`src/rtl/sm83_decode_queue.sv`:
```
// SM83 instruction assembler + decoder feeding a DEPTH-entry queue of decoded control records.
// Optional CB-prefix handling is enabled by defining SM83_CB_PREFIX_EN.
module sm83_decode_queue #(
    parameter int DEPTH   = 4,
    parameter int STATE_W = 16
) (
    input  logic                     clk,
    input  logic                     rst,
    input  logic [7:0]               byte_in,
    input  logic                     byte_valid,
    output logic                     byte_ready,
    input  logic                     flush,
    output logic                     dec_valid,
    input  logic                     dec_ready,
    output logic [7:0]               dec_opcode,
    output logic                     dec_cb,
    output logic [3:0]               dec_ld_reg,
    output logic [1:0]               dec_ptr_reg,
    output logic [STATE_W-1:0]       dec_next_state,
    output logic [15:0]              dec_reset_vec,
    output logic [15:0]              dec_imm,
    output logic [1:0]               dec_len,
    output logic                     dec_illegal,
    output logic [$clog2(DEPTH):0]   count
);

    localparam int AW = $clog2(DEPTH);
    localparam int CW = AW + 1;

    localparam logic [STATE_W-1:0] ST_RESET    = STATE_W'(16'hff00);
    localparam logic [STATE_W-1:0] ST_FETCH_A  = STATE_W'(16'hff05);
    localparam logic [STATE_W-1:0] ST_LD_IMM_C = STATE_W'(16'hff0b);
    localparam logic [STATE_W-1:0] ST_LD_A16_A = STATE_W'(16'hff0c);
    localparam logic [STATE_W-1:0] ST_JP_IMM_A = STATE_W'(16'hff0f);
    localparam logic [STATE_W-1:0] ST_CB_A     = STATE_W'(16'hff10);

    typedef struct packed {
        logic [7:0]         opcode;
        logic               cb;
        logic [3:0]         ld_reg;
        logic [1:0]         ptr_reg;
        logic [STATE_W-1:0] next_state;
        logic [15:0]        reset_vec;
        logic [15:0]        imm;
        logic [1:0]         len;
        logic               illegal;
    } rec_t;

    typedef enum logic [1:0] {
        S_OPC,
        S_IMM_LO,
        S_IMM_HI
`ifdef SM83_CB_PREFIX_EN
        , S_CB
`endif
    } state_t;

    function automatic logic is_ld_d8(input logic [7:0] op);
        return op[7:6] == 2'b00 && op[2:0] == 3'b110 && op[5:3] != 3'b110;
    endfunction

    function automatic logic is_ld_hl(input logic [7:0] op);
        return op[7:6] == 2'b01 && op[2:0] == 3'b110 && op[5:3] != 3'b110;
    endfunction

    // Opcode register field (b,c,d,e,h,l,-,a) to the control register enum (a=0 ... l=7).
    function automatic logic [3:0] reg_enum(input logic [2:0] code);
        case (code)
            3'd0:    return 4'd1;
            3'd1:    return 4'd2;
            3'd2:    return 4'd3;
            3'd3:    return 4'd4;
            3'd4:    return 4'd6;
            3'd5:    return 4'd7;
            default: return 4'd0;
        endcase
    endfunction

    function automatic rec_t decode(input logic [7:0] op, input logic cb,
                                    input logic [7:0] lo, input logic [7:0] hi);
        rec_t r;
        r            = '0;
        r.opcode     = op;
        r.next_state = ST_FETCH_A;
        r.len        = 2'd1;
        if (cb) begin
            r.cb         = 1'b1;
            r.next_state = ST_CB_A;
            r.len        = 2'd2;
        end else if (is_ld_d8(op)) begin
            r.next_state = ST_LD_IMM_C;
            r.ld_reg     = reg_enum(op[5:3]);
            r.imm        = {8'h00, lo};
            r.len        = 2'd2;
        end else if (op == 8'hc3) begin
            r.next_state = ST_JP_IMM_A;
            r.ld_reg     = 4'hb;
            r.imm        = {hi, lo};
            r.len        = 2'd3;
        end else if (is_ld_hl(op)) begin
            r.next_state = ST_LD_A16_A;
            r.ptr_reg    = 2'd2;
        end else if (op[7:6] == 2'b11 && op[2:0] == 3'b111) begin
            r.next_state = ST_RESET;
            r.reset_vec  = {8'h00, 2'b00, op[5:3], 3'b000};
        end else if (op != 8'h00) begin
            r.illegal = 1'b1;
        end
        return r;
    endfunction

    state_t          state, state_nxt;
    logic            need2, need2_nxt;
    logic [7:0]      op_q, op_nxt;
    logic [7:0]      lo_q, lo_nxt;
    rec_t            mem [DEPTH];
    logic [AW-1:0]   wr_ptr, rd_ptr;
    rec_t            rec_in, head;
    logic            accept, push, pop;

    assign byte_ready = !rst && !flush && (count != CW'(DEPTH));
    assign accept     = byte_valid && byte_ready;
    assign dec_valid  = count != '0;
    assign pop        = dec_valid && dec_ready;

    // NOTE: every always_comb output gets a default first so no path leaves it unassigned (no latch).
    always_comb begin
        state_nxt = state;
        need2_nxt = need2;
        op_nxt    = op_q;
        lo_nxt    = lo_q;
        push      = 1'b0;
        rec_in    = decode(byte_in, 1'b0, 8'h00, 8'h00);
        if (accept) begin
            case (state)
                S_OPC: begin
                    op_nxt = byte_in;
`ifdef SM83_CB_PREFIX_EN
                    if (byte_in == 8'hcb) state_nxt = S_CB; else
`endif
                    if (is_ld_d8(byte_in)) begin
                        state_nxt = S_IMM_LO;
                        need2_nxt = 1'b0;
                    end else if (byte_in == 8'hc3) begin
                        state_nxt = S_IMM_LO;
                        need2_nxt = 1'b1;
                    end else begin
                        push = 1'b1;
                    end
                end
                S_IMM_LO: begin
                    if (need2) begin
                        lo_nxt    = byte_in;
                        state_nxt = S_IMM_HI;
                    end else begin
                        push      = 1'b1;
                        rec_in    = decode(op_q, 1'b0, byte_in, 8'h00);
                        state_nxt = S_OPC;
                    end
                end
                S_IMM_HI: begin
                    push      = 1'b1;
                    rec_in    = decode(op_q, 1'b0, lo_q, byte_in);
                    state_nxt = S_OPC;
                end
`ifdef SM83_CB_PREFIX_EN
                S_CB: begin
                    push      = 1'b1;
                    rec_in    = decode(byte_in, 1'b1, 8'h00, 8'h00);
                    state_nxt = S_OPC;
                end
`endif
                default: state_nxt = S_OPC;
            endcase
        end
    end

    // NOTE: sequential state uses non-blocking assignments so every register samples pre-edge values.
    always_ff @(posedge clk) begin
        if (rst) begin
            state  <= S_OPC;
            need2  <= 1'b0;
            op_q   <= '0;
            lo_q   <= '0;
            wr_ptr <= '0;
            rd_ptr <= '0;
            count  <= '0;
            // NOTE: the record storage is cleared on reset because the head entry is visible on dec_*.
            for (int i = 0; i < DEPTH; i++) mem[i] <= '0;
        end else if (flush) begin
            state  <= S_OPC;
            need2  <= 1'b0;
            wr_ptr <= '0;
            rd_ptr <= '0;
            count  <= '0;
        end else begin
            state <= state_nxt;
            need2 <= need2_nxt;
            op_q  <= op_nxt;
            lo_q  <= lo_nxt;
            if (push) begin
                mem[wr_ptr] <= rec_in;
                wr_ptr      <= wr_ptr + AW'(1);
            end
            if (pop) rd_ptr <= rd_ptr + AW'(1);
            case ({push, pop})
                2'b10:   count <= count + CW'(1);
                2'b01:   count <= count - CW'(1);
                default: count <= count;
            endcase
        end
    end

    assign head           = dec_valid ? mem[rd_ptr] : '0;
    assign dec_opcode     = head.opcode;
    assign dec_cb         = head.cb;
    assign dec_ld_reg     = head.ld_reg;
    assign dec_ptr_reg    = head.ptr_reg;
    assign dec_next_state = head.next_state;
    assign dec_reset_vec  = head.reset_vec;
    assign dec_imm        = head.imm;
    assign dec_len        = head.len;
    assign dec_illegal    = head.illegal;

endmodule

```
`config.mk`:
```
export PLATFORM = ihp-sg13g2
export DESIGN_NAME = sm83_decode_queue
export DESIGN_NICKNAME = d
export VERILOG_FILES = /design/src/rtl/sm83_decode_queue.sv
export SDC_FILE = /design/constraint.sdc
export NUM_CORES = 1
export LEC_CHECK = 0
export BUFFER_PORTS_ARGS = -buffer_cell sg13g2_buf_4
export CORE_MARGIN = 20
export CORE_UTILIZATION = 60
export DETAILED_ROUTE_END_ITERATION = 8
export GPL_TIMING_DRIVEN = 0
export MAX_ROUTING_LAYER = Metal4
export PLACE_DENSITY = 0.82
export SYNTH_ARGS = -nofsm -noshare
export SYNTH_HDL_FRONTEND = slang
export SYNTH_SLANG_ARGS = --single-unit
```
`constraint.sdc`:
```
create_clock -name clk -period 1.8 [get_ports clk]
set_clock_uncertainty 0.2 [all_clocks]
set_input_delay 0.18 -clock clk [delete_from_list [all_inputs] [get_ports clk]]
set_output_delay 0.18 -clock clk [all_outputs]
set_load 0.005 [all_outputs]
```
# Yosys cells after proc, flatten, opt, wreduce, memory -nomap -nowiden
# Memories as Yosys holds them, arrays and structs flattened. A register that Yosys moved wholly into a read port is not among the register bits.
# Index checks and enable logic that the tools add are counted.
classes:
  eq_ne: 28
  bitwise: 1
  mux: 69
  reduce_logical: 32
  addsub: 4
op_table:
  columns: ["cell", "n"]
  rows:
  - ["66-bit two-way mux", 4]
  - ["66-bit one-hot mux with 2 select lines", 1]
  - ["16-bit two-way mux", 6]
  - ["66-bit OR reduction", 1]
  - ["4-bit two-way mux", 10]
  - ["19-bit two-way mux", 2]
  - ["18-bit two-way mux", 2]
  - ["3-bit one-hot mux with 6 select lines", 2]
  - ["2-bit two-way mux", 14]
  - ["3-bit equality test, second input constant", 8]
  - ["1-bit two-way mux", 23]
  - ["10-bit two-way mux", 2]
  - ["8-bit equality test, second input constant", 2]
  - ["8-bit nonzero test", 2]
  - ["1-bit logical AND", 14]
  - ["3-bit by 2-bit equality test with 1-bit output, second input constant", 4]
  - ["3-bit inequality test, second input constant", 4]
  - ["2-bit by 1-bit equality test with 1-bit output, second input constant", 4]
  - ["2-bit equality test, second input constant", 4]
  - ["3-bit by 1-bit equality test with 1-bit output, second input constant", 2]
  - ["2-bit logical NOT", 3]
  - ["3-bit logical NOT", 2]
  - ["3-bit one-hot mux with 2 select lines", 1]
  - ["3-bit AND reduction", 2]
  - ["other kinds (12)", 15]
word_totals:
  ramBits: 264
  n_memories: 1
  inputBits: 13
  ff_bits: 26
mem_list:
  columns: ["name", "depth", "width", "read_ports", "rd_clocked_by_memory_dff", "write_ports", "line", "rtl"]
  rows:
  - ["mem", 4, 66, 1, 1, 4, "116", "rec_t mem [DEPTH];"]

# Longest topological paths before layout
# Gate-level depths: netlist of run 1.
logic_depth:
  word_depth: 12
  ltp_mapped: 13

# Worst setup path before layout of run 1
# No wires, ideal clock.
synth_timing:
  path_kind: "input to register"
  start: "input rst"
  end: "memory mem[0][56] (netlist bit)"
  path_slack_ns: 0.160
  path_stages: 12
  arrival_time_ns: 1.322
  setup_ns: 0.118
  path_cell_list: "buf_4 > or2_1 > a21oi_2 > buf_8 > and3_1 > buf_2 > a21oi_2 > or3_1 > buf_4 > buf_8 > buf_8 > mux2_1"
synth_lines:
  columns: ["element", "line", "rtl"]
  rows:
  - ["from (decl)", "8", "input logic rst,"]
  - ["to (decl)", "116", null]

==> flow_summary.html, run 1 <==
<table>
<tr><th>Metric</th><th>Value</th></tr>
<tr><th colspan="2">GRT</th></tr>
<tr><td>Total global-route track usage</td><td>16.54%</td></tr>
<tr><td>Pin count of the biggest net entering global routing</td><td>17</td></tr>
<tr><td>Number of antenna violations at the first check in global routing</td><td>0</td></tr>
<tr><td>Wire length of the first global-routing pass</td><td>61.92 mm</td></tr>
<tr><td>Total overflow reported by the global router</td><td>0</td></tr>
<tr><td>Number of global-route vias before repair</td><td>8191</td></tr>
<tr><th colspan="2">Drt</th></tr>
<tr><td>DRC violations left</td><td>0</td></tr>
<tr><td>Average vias per placed instance</td><td>6.434</td></tr>
<tr><td>DR WL Metal3</td><td>18.58 mm</td></tr>
<tr><td>Via total after detailed routing</td><td>8885</td></tr>
<tr><td>DRC violation total after the first TritonRoute iteration</td><td>701</td></tr>
<tr><td>Metal4 layer wire length in the routed design</td><td>4.952 mm</td></tr>
<tr><td>DRT Metal2 WL</td><td>24.31 mm</td></tr>
<tr><td>DR WL/cell</td><td>34.64 µm</td></tr>
<tr><td>Pre-Repair DR Iteration Count</td><td>5</td></tr>
<tr><td>Final wirelength</td><td>47.84 mm</td></tr>
<tr><td>Antenna viol nets, final</td><td>0</td></tr>
<tr><th colspan="2">STA</th></tr>
<tr><td>Setup slack after layout</td><td>-0.1667 ns</td></tr>
<tr><td>Count of final max-slew check failures</td><td>0</td></tr>
<tr><td>Endpoints failing hold</td><td>0</td></tr>
<tr><td>Tightest Pin Transition</td><td>0.3871 ns</td></tr>
<tr><td>Period Utilization, post-route</td><td>109.3%</td></tr>
<tr><td>Normalized max-slew margin</td><td>84.56%</td></tr>
<tr><td>Clock period minus final worst setup slack</td><td>1.967 ns</td></tr>
<tr><td>Setup repair after global routing missed its margin</td><td>yes</td></tr>
<tr><td>Fmax</td><td>0.5085 GHz</td></tr>
<tr><td>Max-fanout violation count</td><td>1</td></tr>
<tr><td>Worst hold margin</td><td>0.02464 ns</td></tr>
<tr><td>Endpoints failing setup</td><td>124</td></tr>
<tr><th colspan="2">Power and ir drop</th></tr>
<tr><td>Static leakage power</td><td>547.5 nW</td></tr>
<tr><td>Design internal power</td><td>8.458 mW</td></tr>
<tr><td>IR drop worst, VDD</td><td>13280 µV</td></tr>
<tr><td>Logic gate share of total power</td><td>5.0%</td></tr>
<tr><td>Sw frac</td><td>16.27%</td></tr>
<tr><td>Net switching power of the design</td><td>1.643 mW</td></tr>
<tr><td>Clock network fraction of total power</td><td>39.7%</td></tr>
<tr><td>Design Power</td><td>10.10 mW</td></tr>
<tr><td>Total power divided by cell area</td><td>404.9 nW/µm²</td></tr>
<tr><td>Sequential Power Share</td><td>55.3%</td></tr>
<tr><th colspan="2">Critical path</th></tr>
<tr><td>Arrival time of the worst setup path</td><td>2.03 ns</td></tr>
<tr><td>Crit. End Element</td><td>register</td></tr>
<tr><td>Critical Path Max Stage Delay</td><td>0.39 ns</td></tr>
<tr><td>Worst Reg2Reg Path Length in Cells</td><td>13</td></tr>
<tr><td>Worst-case register-to-register setup slack</td><td>-0.16 ns</td></tr>
<tr><td>Startpoint class of the critical path</td><td>primary input</td></tr>
<tr><td>Worst Setup Path Type</td><td>primary input to register</td></tr>
<tr><td>Max stage delay cell, worst path</td><td>sg13g2_dlygate4sd3_1</td></tr>
<tr><td>Worst-path maximum fanout</td><td>8</td></tr>
<tr><td>Req. time, crit path</td><td>1.86 ns</td></tr>
<tr><td>Dominant cell type by count on the critical path</td><td>sg13g2_buf_4</td></tr>
<tr><td>Cell breakdown of the critical path</td><td>buf_4 -&gt; dlygate4sd3_1 -&gt; buf_2 -&gt; buf_1 -&gt; nand3_1 -&gt; buf_4 -&gt; o21ai_1 -&gt; buf_4 -&gt; nand3b_1 -&gt; buf_8 -&gt; buf_8 -&gt; buf_16 -&gt; buf_16 -&gt; mux2_1</td></tr>
<tr><th colspan="2">Synth</th></tr>
<tr><td>Post-synthesis instance area</td><td>18390 µm²</td></tr>
<tr><td>Library cell with the highest instance count after synthesis</td><td>sg13g2_dfrbpq_1</td></tr>
<tr><td>Synth top cells by count</td><td>sg13g2_dfrbpq_1 (184), sg13g2_nor2b_1 (170), sg13g2_mux2_1 (144)</td></tr>
<tr><td>Cell type with the largest total area after synthesis</td><td>sg13g2_dfrbpq_1</td></tr>
<tr><td>Most frequently used flop master after synthesis</td><td>sg13g2_dfrbpq_1</td></tr>
<tr><td>Distinct cells, synth</td><td>35</td></tr>
<tr><td>Synthesized area per cell</td><td>19.75 µm²</td></tr>
<tr><td>Top-area cell type share of the netlist area</td><td>49.02%</td></tr>
<tr><td>Synthesized flop and latch total</td><td>184</td></tr>
<tr><td>Share of the yosys chip area belonging to registers</td><td>49.02%</td></tr>
<tr><td>Top area cells in the synthesized netlist</td><td>sg13g2_dfrbpq_1 (49%), sg13g2_mux2_1 (14%), sg13g2_nor2b_1 (8.4%)</td></tr>
<tr><td>Number of instances in the synthesized netlist</td><td>931</td></tr>
<tr><td>Total number of yosys warnings</td><td>1</td></tr>
<tr><th colspan="2">Min path</th></tr>
<tr><td>Hold Crit Depth</td><td>4</td></tr>
<tr><td>Hold Path Class</td><td>primary input to register</td></tr>
<tr><th colspan="2">Status</th></tr>
<tr><td>Violations in the final reports</td><td>max-fanout violations, negative setup slack</td></tr>
<tr><td>Run status</td><td>finished, violations left</td></tr>
<tr><th colspan="2">Clock network</th></tr>
<tr><td>H-tree depth reported by CTS</td><td>5</td></tr>
<tr><td>Clock latency at the later pin of the worst-skew pair</td><td>0.39 ns</td></tr>
<tr><td>Total CTS buffers</td><td>49</td></tr>
<tr><td>Maximum buffer depth of the clock tree</td><td>3</td></tr>
<tr><td>Clock slew at the register clock pins of the worst setup and hold paths</td><td>0.03 ns</td></tr>
<tr><td>Clock sink count</td><td>184</td></tr>
<tr><td>Cell at the root of the clock tree</td><td>sg13g2_buf_8</td></tr>
<tr><td>CTS tree</td><td>done</td></tr>
<tr><th colspan="2">Place</th></tr>
<tr><td>Setup Slack @ Placement</td><td>-0.7495 ns</td></tr>
<tr><td>Final weighted congestion in routability-driven placement</td><td>0.6584</td></tr>
<tr><td>DP HPWL</td><td>29.05 mm</td></tr>
<tr><td>DP Area</td><td>21070 µm²</td></tr>
<tr><td>Port-buffer cells</td><td>55</td></tr>
<tr><th colspan="2">Die</th></tr>
<tr><td>Area enclosed by the die boundary</td><td>46250 µm²</td></tr>
<tr><td>Site Rows</td><td>45</td></tr>
<tr><td>I/O pins</td><td>84</td></tr>
<tr><td>Vert. Die Dim</td><td>215.1 µm</td></tr>
<tr><td>Horizontal die dimension</td><td>215.1 µm</td></tr>
<tr><td>CORE AREA</td><td>29720 µm²</td></tr>
<tr><td>Tap Count</td><td>0</td></tr>
<tr><td>Initial core utilization</td><td>61.87%</td></tr>
<tr><th colspan="2">Cells and area</th></tr>
<tr><td>Final Cell Area</td><td>24950 µm²</td></tr>
<tr><td>Fraction of final layout cells sized beyond drive strength 1</td><td>18.18%</td></tr>
<tr><td>Final layout net count</td><td>1388</td></tr>
<tr><td>Antenna cell count</td><td>0</td></tr>
<tr><td>Area growth syn-to-layout</td><td>35.70%</td></tr>
<tr><th colspan="2">Flow run</th></tr>
<tr><td>Number of max-cap violations</td><td>0</td></tr>
</table>
## worst paths after layout
| path | from | endpoint |
|---|---|---|
| setup / recovery | byte_valid | mem[1][1]$_SDFFCE_PN0P_ |
| hold / removal | byte_in[3] | mem[1][22]$_SDFFCE_PN0P_ |
| setup reg to reg | count[1]$_SDFFE_PP0P_ | mem[1][1]$_SDFFCE_PN0P_ |
| hold reg to reg | mem[0][49]$_SDFFCE_PN0P_ | mem[0][49]$_SDFFCE_PN0P_ |
## flip-flops by register name, summed over array words and instances (netlist names), named ones only
name and flops:
count 3, lo_q 8, mem 156, need2 1, op_q 8, rd_ptr 2
state 2, wr_ptr 2
## layout by cell type, fill, tap and decap left out, drive strengths merged, types with 8 or more instances in the layout
cell and instances:
buf 344, tiehi 184, dfrbpq 184, nor2b 170, mux2 144, nand2 55, o21ai 47, mux4 39
inv 26, nand2b 25, a21oi 25, nor2 20, tielo 19, nand3 14, dlygate4sd3 14, and2 13
nand4 9, nand3b 8, nor3 8
## layout make-up
class	count	area, µm²
Sequential cell	184	9028
Multi-Input combinational cell	610	8099
Fill cell	895	4768
Timing Repair Buffer	204	3255
Clock buffer	49	1504
Tie cell	203	1473
Buffer	105	1450
Inverter	18	97.98
Clock inverter	8	43.55
## metrics by stage
step	std cells	utilization, %	TNS, ns
after floorplan	1132	-	0
after global placement	1187	69.46	-2.174
after detailed placement	1245	70.88	-59.97
after CTS	1352	79.85	-0.6666
after global routing	1381	83.96	-17.84
final	1381	83.96	-9.606
## metal layers
layer	global-route usage (%)	vias to the layer above	share of wire, %
Metal1	-	4033	-
Metal2	31.10	4164	51
Metal3	17.66	688	39
Metal4	0.5596	0	10
Metal5	-	-	0
## worst max-delay path: cells and delay by family
kind	cells	cell delay, ns
buffers and inverters	10	1.38
and+or+nand+nor	2	0.25
muxes	1	0.14
AOI/OAI and AO/OA	1	0.07
## logic make-up after synthesis
logic type             synth area share, %
flip-flops                           49.02
multiplexers                         22.29
AND/OR/NAND/NOR                      16.78
other                              0.07894
XOR/XNOR                            0.4737
AO/OA/AOI/OAI                        4.174
buffers and inverters                7.184
## what timing repair did
| action | in CTS | in global routing |
|---|---|---|
| resized for setup | 108 | 105 |
| setup buffers | 42 | 40 |
| endpoints found under the setup margin | 198 | 185 |
| cloned | 0 | 0 |
| pin swaps | 10 | 24 |
| hold buffers | 14 | 0 |
| endpoints found under the hold margin | 52 | 0 |
## power groups by stage
stage	combinational [mW]	sequential, mW	clock [mW]
floorplan	0.263	5.63	0
global placement	0.343	5.63	0
detailed placement	0.367	5.63	0
CTS	0.425	5.58	3.95
global route	0.530	5.59	4.18
finish	0.502	5.59	4.01
Power figures use the tool's default switching activity.
==> inputs of run 2 (changes only) <==
- MAX_ROUTING_LAYER: Metal4 -> default
==> run 2 against run 1 <==
  * The flow still finishes with violations (max-fanout violations, negative setup slack)
  * Combinational power down 0.8%
  * Core utilization down 0.27 points
  * Register-to-register slack about the same
  * Critical path depth up 1
  * Global-route usage down 4.6 points
  * Flip-flop and latch count unchanged
  * Sequential share of layout area up 0.11 points
  * Cell area down 0.33%
  * Die area unchanged
  * Critical path type unchanged
  * Highest routed layer is now Metal5
==> flow_summary.html, run 2 (synthesis gave the netlist of run 1 again) <==
<table>
<tr><th>Metric</th><th>Value</th></tr>
<tr><th colspan="2">Status</th></tr>
<tr><td>Run status</td><td>finished, violations left</td></tr>
<tr><td>Violations in the final reports</td><td>max-fanout violations, negative setup slack</td></tr>
<tr><th colspan="2">Critical path</th></tr>
<tr><td>Req. time, crit path</td><td>1.85 ns</td></tr>
<tr><td>Crit. End Element</td><td>register</td></tr>
<tr><td>Worst Reg2Reg Path Length in Cells</td><td>14</td></tr>
<tr><td>Worst-path maximum fanout</td><td>8</td></tr>
<tr><td>Critical Path Max Stage Delay</td><td>0.38 ns</td></tr>
<tr><td>Startpoint class of the critical path</td><td>primary input</td></tr>
<tr><td>Capture point of the worst reg-to-reg path</td><td>mem[2][23]$_SDFFCE_PN0P_</td></tr>
<tr><td>Arrival time of the worst setup path</td><td>2.01 ns</td></tr>
<tr><td>Max stage delay cell, worst path</td><td>sg13g2_dlygate4sd3_1</td></tr>
<tr><td>Reg2Reg Launch Point</td><td>count[0]$_SDFFE_PP0P_</td></tr>
<tr><td>Worst Setup Path Type</td><td>primary input to register</td></tr>
<tr><td>Cell breakdown of the critical path</td><td>buf_4 -&gt; dlygate4sd3_1 -&gt; buf_2 -&gt; buf_1 -&gt; nand3_1 -&gt; buf_4 -&gt; o21ai_1 -&gt; buf_4 -&gt; nand3b_1 -&gt; buf_4 -&gt; buf_16 -&gt; buf_16 -&gt; buf_16 -&gt; buf_16 -&gt; mux2_1</td></tr>
<tr><td>Worst-case register-to-register setup slack</td><td>-0.15 ns</td></tr>
<tr><td>Startpoint of the most critical setup path</td><td>byte_valid</td></tr>
<tr><th colspan="2">Die</th></tr>
<tr><td>Tap Count</td><td>0</td></tr>
<tr><td>I/O pins</td><td>84</td></tr>
<tr><td>Area enclosed by the die boundary</td><td>46250 µm²</td></tr>
<tr><td>Initial core utilization</td><td>61.87%</td></tr>
<tr><td>Vert. Die Dim</td><td>215.1 µm</td></tr>
<tr><td>CORE AREA</td><td>29720 µm²</td></tr>
<tr><td>Horizontal die dimension</td><td>215.1 µm</td></tr>
<tr><td>Site Rows</td><td>45</td></tr>
<tr><th colspan="2">Min path</th></tr>
<tr><td>End of the worst hold path</td><td>mem[0][10]$_SDFFCE_PN0P_</td></tr>
<tr><td>Hold Crit Depth</td><td>4</td></tr>
<tr><td>Hold Path Class</td><td>primary input to register</td></tr>
<tr><td>Origin of the worst min-delay path</td><td>byte_in[7]</td></tr>
<tr><th colspan="2">Drt</th></tr>
<tr><td>Via total after detailed routing</td><td>8851</td></tr>
<tr><td>DRC violation total after the first TritonRoute iteration</td><td>700</td></tr>
<tr><td>Pre-Repair DR Iteration Count</td><td>4</td></tr>
<tr><td>Antenna viol nets, final</td><td>0</td></tr>
<tr><td>DRT Metal2 WL</td><td>23.91 mm</td></tr>
<tr><td>DR WL/cell</td><td>33.73 µm</td></tr>
<tr><td>Metal4 layer wire length in the routed design</td><td>4.955 mm</td></tr>
<tr><td>DRC violations left</td><td>0</td></tr>
<tr><td>DR WL Metal3</td><td>18.06 mm</td></tr>
<tr><td>Final wirelength</td><td>47.06 mm</td></tr>
<tr><td>Average vias per placed instance</td><td>6.345</td></tr>
<tr><th colspan="2">STA</th></tr>
<tr><td>Max-fanout violation count</td><td>1</td></tr>
<tr><td>Clock period minus final worst setup slack</td><td>1.959 ns</td></tr>
<tr><td>Setup slack after layout</td><td>-0.1591 ns</td></tr>
<tr><td>Setup total negative slack</td><td>-8.188 ns</td></tr>
<tr><td>Fmax</td><td>0.5104 GHz</td></tr>
<tr><td>Endpoints failing hold</td><td>0</td></tr>
<tr><td>Tightest Pin Transition</td><td>0.3680 ns</td></tr>
<tr><td>Endpoints failing setup</td><td>107</td></tr>
<tr><td>Normalized max-slew margin</td><td>85.33%</td></tr>
<tr><td>Setup repair after global routing missed its margin</td><td>yes</td></tr>
<tr><td>Count of final max-slew check failures</td><td>0</td></tr>
<tr><td>Period Utilization, post-route</td><td>108.8%</td></tr>
<tr><th colspan="2">Cells and area</th></tr>
<tr><td>Top Registers</td><td>mem: 156 flops, lo_q: 8 flops, op_q: 8 flops</td></tr>
<tr><td>Biggest register</td><td>mem</td></tr>
<tr><td>Commonest cells after routing, fill and taps aside</td><td>sg13g2_tiehi (184), sg13g2_dfrbpq_1 (177), sg13g2_nor2b_1 (166)</td></tr>
<tr><td>Area growth syn-to-layout</td><td>35.26%</td></tr>
<tr><td>Final layout net count</td><td>1402</td></tr>
<tr><td>Number of inserted filler cells in the final layout</td><td>897</td></tr>
<tr><td>Antenna cell count</td><td>0</td></tr>
<tr><td>Final Cell Area</td><td>24870 µm²</td></tr>
<tr><td>Fraction of final layout cells sized beyond drive strength 1</td><td>18.28%</td></tr>
<tr><td>Flip-flop count of the largest register, all copies and words added</td><td>156</td></tr>
<tr><td>Commonest non-fill, non-tap cell in the layout</td><td>sg13g2_tiehi</td></tr>
<tr><th colspan="2">GRT</th></tr>
<tr><td>Wire length of the first global-routing pass</td><td>61.73 mm</td></tr>
<tr><td>Pin count of the biggest net entering global routing</td><td>17</td></tr>
<tr><td>Number of global-route vias before repair</td><td>8177</td></tr>
<tr><td>Total overflow reported by the global router</td><td>0</td></tr>
<tr><td>Total global-route track usage</td><td>11.93%</td></tr>
<tr><td>Number of antenna violations at the first check in global routing</td><td>0</td></tr>
<tr><th colspan="2">Clock network</th></tr>
<tr><td>CTS tree</td><td>done</td></tr>
<tr><td>Total CTS buffers</td><td>49</td></tr>
<tr><td>Maximum buffer depth of the clock tree</td><td>3</td></tr>
<tr><td>Cell at the root of the clock tree</td><td>sg13g2_buf_8</td></tr>
<tr><td>Clock sink count</td><td>184</td></tr>
<tr><td>Clock latency at the later pin of the worst-skew pair</td><td>0.38 ns</td></tr>
<tr><td>H-tree depth reported by CTS</td><td>5</td></tr>
<tr><td>Clock slew at the register clock pins of the worst setup and hold paths</td><td>0.03 ns</td></tr>
<tr><th colspan="2">Power and ir drop</th></tr>
<tr><td>Design internal power</td><td>8.453 mW</td></tr>
<tr><td>Sequential Power Share</td><td>55.4%</td></tr>
<tr><td>IR drop worst, VDD</td><td>6750 µV</td></tr>
<tr><td>Clock network fraction of total power</td><td>39.7%</td></tr>
<tr><td>Static leakage power</td><td>550.7 nW</td></tr>
<tr><td>Total power divided by cell area</td><td>405.8 nW/µm²</td></tr>
<tr><td>Logic gate share of total power</td><td>4.9%</td></tr>
<tr><td>Sw frac</td><td>16.24%</td></tr>
<tr><td>Design Power</td><td>10.09 mW</td></tr>
<tr><td>Net switching power of the design</td><td>1.639 mW</td></tr>
<tr><th colspan="2">Place</th></tr>
<tr><td>DP Area</td><td>21070 µm²</td></tr>
<tr><td>Final weighted congestion in routability-driven placement</td><td>0.5300</td></tr>
<tr><td>Setup Slack @ Placement</td><td>-0.7495 ns</td></tr>
<tr><td>DP HPWL</td><td>29.05 mm</td></tr>
<tr><td>Port-buffer cells</td><td>55</td></tr>
<tr><th colspan="2">Flow run</th></tr>
<tr><td>Number of max-cap violations</td><td>0</td></tr>
</table>
==> run 2: cell count changes in the layout (fill, tap and decap cells not counted), sizes merged <==
cell,change
buf,+14
==> run 2: worst max path at each step <==
stage / endpoint / cells past startpoint
after global placement: mem[0][58]$_SDFFCE_PN0P_ / 12
after global routing: mem[2][23]$_SDFFCE_PN0P_ / 14
after floorplan: mem[0][56]$_SDFFCE_PN0P_ / 12
after CTS: mem[2][35]$_SDFFCE_PN0P_ / 15
after detailed placement: mem[2][35]$_SDFFCE_PN0P_ / 15
final: mem[2][23]$_SDFFCE_PN0P_ / 15
==> run 2: layout make-up <==
cell class                      count  area (µm²)  share of cell area, %
Sequential cell                   184        9027                  36.30
Multi-Input combinational cell    610        8112                  32.62
Timing Repair Buffer              217        3213                  12.92
Clock buffer                       49        1504                  6.048
Tie cell                          203        1473                  5.924
Buffer                            106        1399                  5.625
Inverter                           18       97.98                 0.3940
Clock inverter                      8       43.55                 0.1751
==> run 2: what timing repair did <==
action / 4_1_cts / 5_1_grt
hold buffers: 14 / 0
setup buffers: 42 / 53
endpoints found under the setup margin: 198 / 182
pin swaps: 10 / 25
endpoints found under the hold margin: 52 / 0
resized for setup: 108 / 91
==> run 2: metal layers <==
layer	vias up	share of wire, %	global-route usage (%)
Metal3	636	38	17.63
Metal1	4068	-	-
Metal5	-	0.28	0
Metal2	4129	51	31.01
Metal4	18	11	0.6272
==> run 2: power by group through the flow <==
stage	clock, mW	combinational (mW)	sequential [mW]
after floorplan	0	0.263	5.63
after global placement	0	0.343	5.63
after detailed placement	0	0.367	5.63
after CTS	3.95	0.425	5.58
after global routing	4.18	0.526	5.59
final	4.01	0.498	5.59
==> run 2: critical path, delay by kind of cell <==
kind | cells | cell delay, ns
and+or+nand+nor | 2 | 0.22
AOI/OAI and AO/OA | 1 | 0.07
muxes | 1 | 0.13
buffers and inverters | 11 | 1.39
==> run 2: per-stage QoR <==
step | util (%) | std cells | hold slack (ns)
after floorplan | - | 1132 | 0.06876
after global placement | 69.46 | 1187 | 0.08172
after detailed placement | 70.88 | 1245 | 0.08555
after CTS | 79.85 | 1352 | 0.003017
after global routing | 83.68 | 1395 | 0.02397
final | 83.68 | 1395 | 0.02958
==> inputs of run 3 (changes only) <==
- BUFFER_PORTS_ARGS: -buffer_cell sg13g2_buf_4 -> default
- CORE_UTILIZATION: 60 -> 63
- DONT_BUFFER_PORTS: default -> 1
==> run 3 against run 2 <==
  * The run still ends with max-fanout violations, negative setup slack unresolved
  * Largest power group unchanged
  * Hold slack improved by 0.028 ns
  * Sequential power barely moved
  * Clock-buffer cell count did not move
  * Combinational power is 12% higher
  * Critical path type is now register to register
  * Highest routed layer unchanged
==> flow_summary.html, run 3 (synthesis gave the netlist of run 1 again) <==
<table>
<tr><th>Metric</th><th>Value</th></tr>
<tr><th colspan="2">Status</th></tr>
<tr><td>Run status</td><td>finished, violations left</td></tr>
<tr><td>Violations in the final reports</td><td>max-fanout violations, negative setup slack</td></tr>
<tr><th colspan="2">Clock network</th></tr>
<tr><td>Clock latency at the later pin of the worst-skew pair</td><td>0.39 ns</td></tr>
<tr><td>Clock sink count</td><td>184</td></tr>
<tr><td>Clock slew at the register clock pins of the worst setup and hold paths</td><td>0.03 ns</td></tr>
<tr><td>Cell at the root of the clock tree</td><td>sg13g2_buf_8</td></tr>
<tr><td>CTS tree</td><td>done</td></tr>
<tr><td>Maximum buffer depth of the clock tree</td><td>3</td></tr>
<tr><td>Total CTS buffers</td><td>49</td></tr>
<tr><td>H-tree depth reported by CTS</td><td>5</td></tr>
<tr><th colspan="2">Critical path</th></tr>
<tr><td>Crit. End Element</td><td>register</td></tr>
<tr><td>Reg2Reg Launch Point</td><td>count[1]$_SDFFE_PP0P_</td></tr>
<tr><td>Capture point of the worst reg-to-reg path</td><td>mem[3][3]$_DFFE_PP_</td></tr>
<tr><td>Req. time, crit path</td><td>1.87 ns</td></tr>
<tr><td>Worst-case register-to-register setup slack</td><td>-0.30 ns</td></tr>
<tr><td>Critical path destination</td><td>mem[3][3]$_DFFE_PP_</td></tr>
<tr><td>Worst Setup Path Type</td><td>register to register</td></tr>
<tr><td>Worst-path maximum fanout</td><td>7</td></tr>
<tr><td>Startpoint class of the critical path</td><td>register</td></tr>
<tr><td>Worst Reg2Reg Path Length in Cells</td><td>16</td></tr>
<tr><td>Startpoint of the most critical setup path</td><td>count[1]$_SDFFE_PP0P_</td></tr>
<tr><td>Arrival time of the worst setup path</td><td>2.16 ns</td></tr>
<tr><th colspan="2">STA</th></tr>
<tr><td>Period Utilization, post-route</td><td>116.5%</td></tr>
<tr><td>Fmax</td><td>0.4770 GHz</td></tr>
<tr><td>Endpoints failing hold</td><td>0</td></tr>
<tr><td>Normalized max-slew margin</td><td>85.12%</td></tr>
<tr><td>Setup slack after layout</td><td>-0.2965 ns</td></tr>
<tr><td>Endpoints failing setup</td><td>177</td></tr>
<tr><td>Setup repair after global routing missed its margin</td><td>yes</td></tr>
<tr><td>Setup total negative slack</td><td>-32.20 ns</td></tr>
<tr><td>Clock period minus final worst setup slack</td><td>2.096 ns</td></tr>
<tr><td>Max-fanout violation count</td><td>1</td></tr>
<tr><td>Tightest Pin Transition</td><td>0.3732 ns</td></tr>
<tr><td>Count of final max-slew check failures</td><td>0</td></tr>
<tr><th colspan="2">Drt</th></tr>
<tr><td>Average vias per placed instance</td><td>6.944</td></tr>
<tr><td>Via total after detailed routing</td><td>9444</td></tr>
<tr><td>DRC violations left</td><td>0</td></tr>
<tr><td>DRC violation total after the first TritonRoute iteration</td><td>1286</td></tr>
<tr><td>Final wirelength</td><td>54.08 mm</td></tr>
<tr><td>Pre-Repair DR Iteration Count</td><td>5</td></tr>
<tr><td>Antenna viol nets, final</td><td>0</td></tr>
<tr><td>DR WL/cell</td><td>39.77 µm</td></tr>
<tr><th colspan="2">Die</th></tr>
<tr><td>Tap Count</td><td>0</td></tr>
<tr><td>Vert. Die Dim</td><td>210.8 µm</td></tr>
<tr><td>Area enclosed by the die boundary</td><td>44450 µm²</td></tr>
<tr><td>Site Rows</td><td>44</td></tr>
<tr><td>I/O pins</td><td>84</td></tr>
<tr><td>Initial core utilization</td><td>64.88%</td></tr>
<tr><td>CORE AREA</td><td>28340 µm²</td></tr>
<tr><td>Horizontal die dimension</td><td>210.8 µm</td></tr>
<tr><th colspan="2">Flow run</th></tr>
<tr><td>Number of max-cap violations</td><td>0</td></tr>
<tr><th colspan="2">Power and ir drop</th></tr>
<tr><td>Design Power</td><td>10.21 mW</td></tr>
<tr><td>IR drop worst, VDD</td><td>13780 µV</td></tr>
<tr><td>Net switching power of the design</td><td>1.720 mW</td></tr>
<tr><td>Sw frac</td><td>16.85%</td></tr>
<tr><td>Logic gate share of total power</td><td>5.4%</td></tr>
<tr><td>Total power divided by cell area</td><td>406.0 nW/µm²</td></tr>
<tr><td>Static leakage power</td><td>484.1 nW</td></tr>
<tr><td>Clock network fraction of total power</td><td>39.8%</td></tr>
<tr><td>Sequential Power Share</td><td>54.7%</td></tr>
<tr><td>Design internal power</td><td>8.488 mW</td></tr>
<tr><th colspan="2">Cells and area</th></tr>
<tr><td>Final standard cell count with taps included and fillers excluded</td><td>1360</td></tr>
<tr><td>Number of inserted filler cells in the final layout</td><td>642</td></tr>
<tr><td>Final Cell Area</td><td>25140 µm²</td></tr>
<tr><td>Area of the multi-input gates</td><td>8150 µm²</td></tr>
<tr><td>Fraction of final layout cells sized beyond drive strength 1</td><td>18.16%</td></tr>
<tr><td>Biggest register</td><td>mem</td></tr>
<tr><td>Final layout net count</td><td>1367</td></tr>
<tr><td>Area growth syn-to-layout</td><td>36.75%</td></tr>
<tr><td>Top Registers</td><td>mem: 156 flops, lo_q: 8 flops, op_q: 8 flops</td></tr>
<tr><td>Commonest cells after routing, fill and taps aside</td><td>sg13g2_tiehi (184), sg13g2_dfrbpq_1 (178), sg13g2_nor2b_1 (164)</td></tr>
<tr><td>Flip-flop count of the largest register, all copies and words added</td><td>156</td></tr>
<tr><td>Sequential cell area</td><td>9025 µm²</td></tr>
<tr><td>Antenna cell count</td><td>0</td></tr>
<tr><td>Commonest non-fill, non-tap cell in the layout</td><td>sg13g2_tiehi</td></tr>
<tr><th colspan="2">Place</th></tr>
<tr><td>DP Area</td><td>20270 µm²</td></tr>
<tr><td>Setup Slack @ Placement</td><td>-0.8093 ns</td></tr>
<tr><td>Port-buffer cells</td><td>0</td></tr>
<tr><td>Cell count after placement</td><td>1190</td></tr>
<tr><td>Final weighted congestion in routability-driven placement</td><td>0.5209</td></tr>
<tr><td>DP HPWL</td><td>29.31 mm</td></tr>
<tr><th colspan="2">Min path</th></tr>
<tr><td>Hold Crit Depth</td><td>5</td></tr>
<tr><td>Hold Path Class</td><td>primary input to register</td></tr>
<tr><th colspan="2">GRT</th></tr>
<tr><td>Number of antenna violations at the first check in global routing</td><td>0</td></tr>
<tr><td>Total overflow reported by the global router</td><td>0</td></tr>
<tr><td>Number of global-route vias before repair</td><td>8556</td></tr>
<tr><td>Wire length of the first global-routing pass</td><td>66.48 mm</td></tr>
<tr><td>Pin count of the biggest net entering global routing</td><td>17</td></tr>
<tr><td>Total global-route track usage</td><td>13.30%</td></tr>
</table>
run 3: cell types whose count changed in the layout (fill, tap and decap cells not counted), moves of 8 or more:
cell | previous run | this run
sg13g2_buf_4 | 78 | 21
sg13g2_buf_1 | 135 | 115
sg13g2_buf_16 | 41 | 58
sg13g2_buf_8 | 67 | 79
sg13g2_buf_2 | 37 | 45
run 3: repair_timing:
action                                  4_1_cts  5_1_grt
pin swaps                                    18       25
endpoints found under the setup margin      203      192
hold buffers                                 15        4
hold endpoints to repair                     50       11
resized for setup                           150      140
setup buffers                                56       60
run 3: worst min-delay path by stage:
stage                              from                       end  slack, ns
2_1_floorplan  mem[1][49]$_SDFFCE_PN0P_  mem[1][49]$_SDFFCE_PN0P_       0.07
3_3_place_gp   mem[2][49]$_SDFFCE_PN0P_  mem[2][49]$_SDFFCE_PN0P_       0.08
3_5_place_dp   mem[2][49]$_SDFFCE_PN0P_  mem[2][49]$_SDFFCE_PN0P_       0.09
4_1_cts                             rst       mem[3][7]$_DFFE_PP_      0.006
5_1_grt                             rst       mem[3][4]$_DFFE_PP_       0.02
6_report                     byte_valid      op_q[5]$_SDFFE_PP0P_       0.06
run 3: power by group through the flow:
stage	clock [mW]	combinational [mW]	sequential, mW
final	4.06	0.556	5.59
after floorplan	0	0.263	5.63
after global placement	0	0.330	5.63
after CTS	3.98	0.430	5.58
after detailed placement	0	0.355	5.63
after global routing	4.24	0.581	5.59
run 3: area by class of cell:
cell class / count / area share [%]
Sequential cell: 184 / 35.89
Multi-Input combinational cell: 610 / 32.41
Timing Repair Buffer: 183 / 13.11
Buffer: 105 / 6.170
Clock buffer: 49 / 5.982
Tie cell: 203 / 5.859
Inverter: 18 / 0.3969
Clock inverter: 8 / 0.1732
run 3: through the flow:
stage	utilization, %	hold WS, ns
after floorplan	-	0.06876
after global placement	70.03	0.07917
after detailed placement	71.51	0.08861
after CTS	83.14	0.006285
after global routing	88.72	0.02403
final	88.72	0.05733
run 3: per-layer routing:
layer   wire, µm  global-route usage, %  up-vias
Metal1         -                      -     3987
Metal2     25400                  34.07     4462
Metal3     20630                  18.92      923
Metal4      7575                  2.162       72
Metal5       467                0.01560        -
run 3: worst max-delay path: stages, from the launching register on:
cell and delay (ns):
sg13g2_dfrbpq_2 0.22, sg13g2_buf_8 0.09, sg13g2_nor2_2 0.04, sg13g2_a21oi_2 0.11, sg13g2_buf_1 0.09, sg13g2_buf_2 0.07, sg13g2_buf_8 0.08, sg13g2_buf_16 0.07
sg13g2_nand4_1 0.15, sg13g2_o21ai_1 0.14, sg13g2_buf_2 0.13, sg13g2_or2_1 0.12, sg13g2_buf_8 0.10, sg13g2_buf_2 0.08, sg13g2_buf_8 0.07, sg13g2_buf_8 0.06
sg13g2_mux2_1 0.15
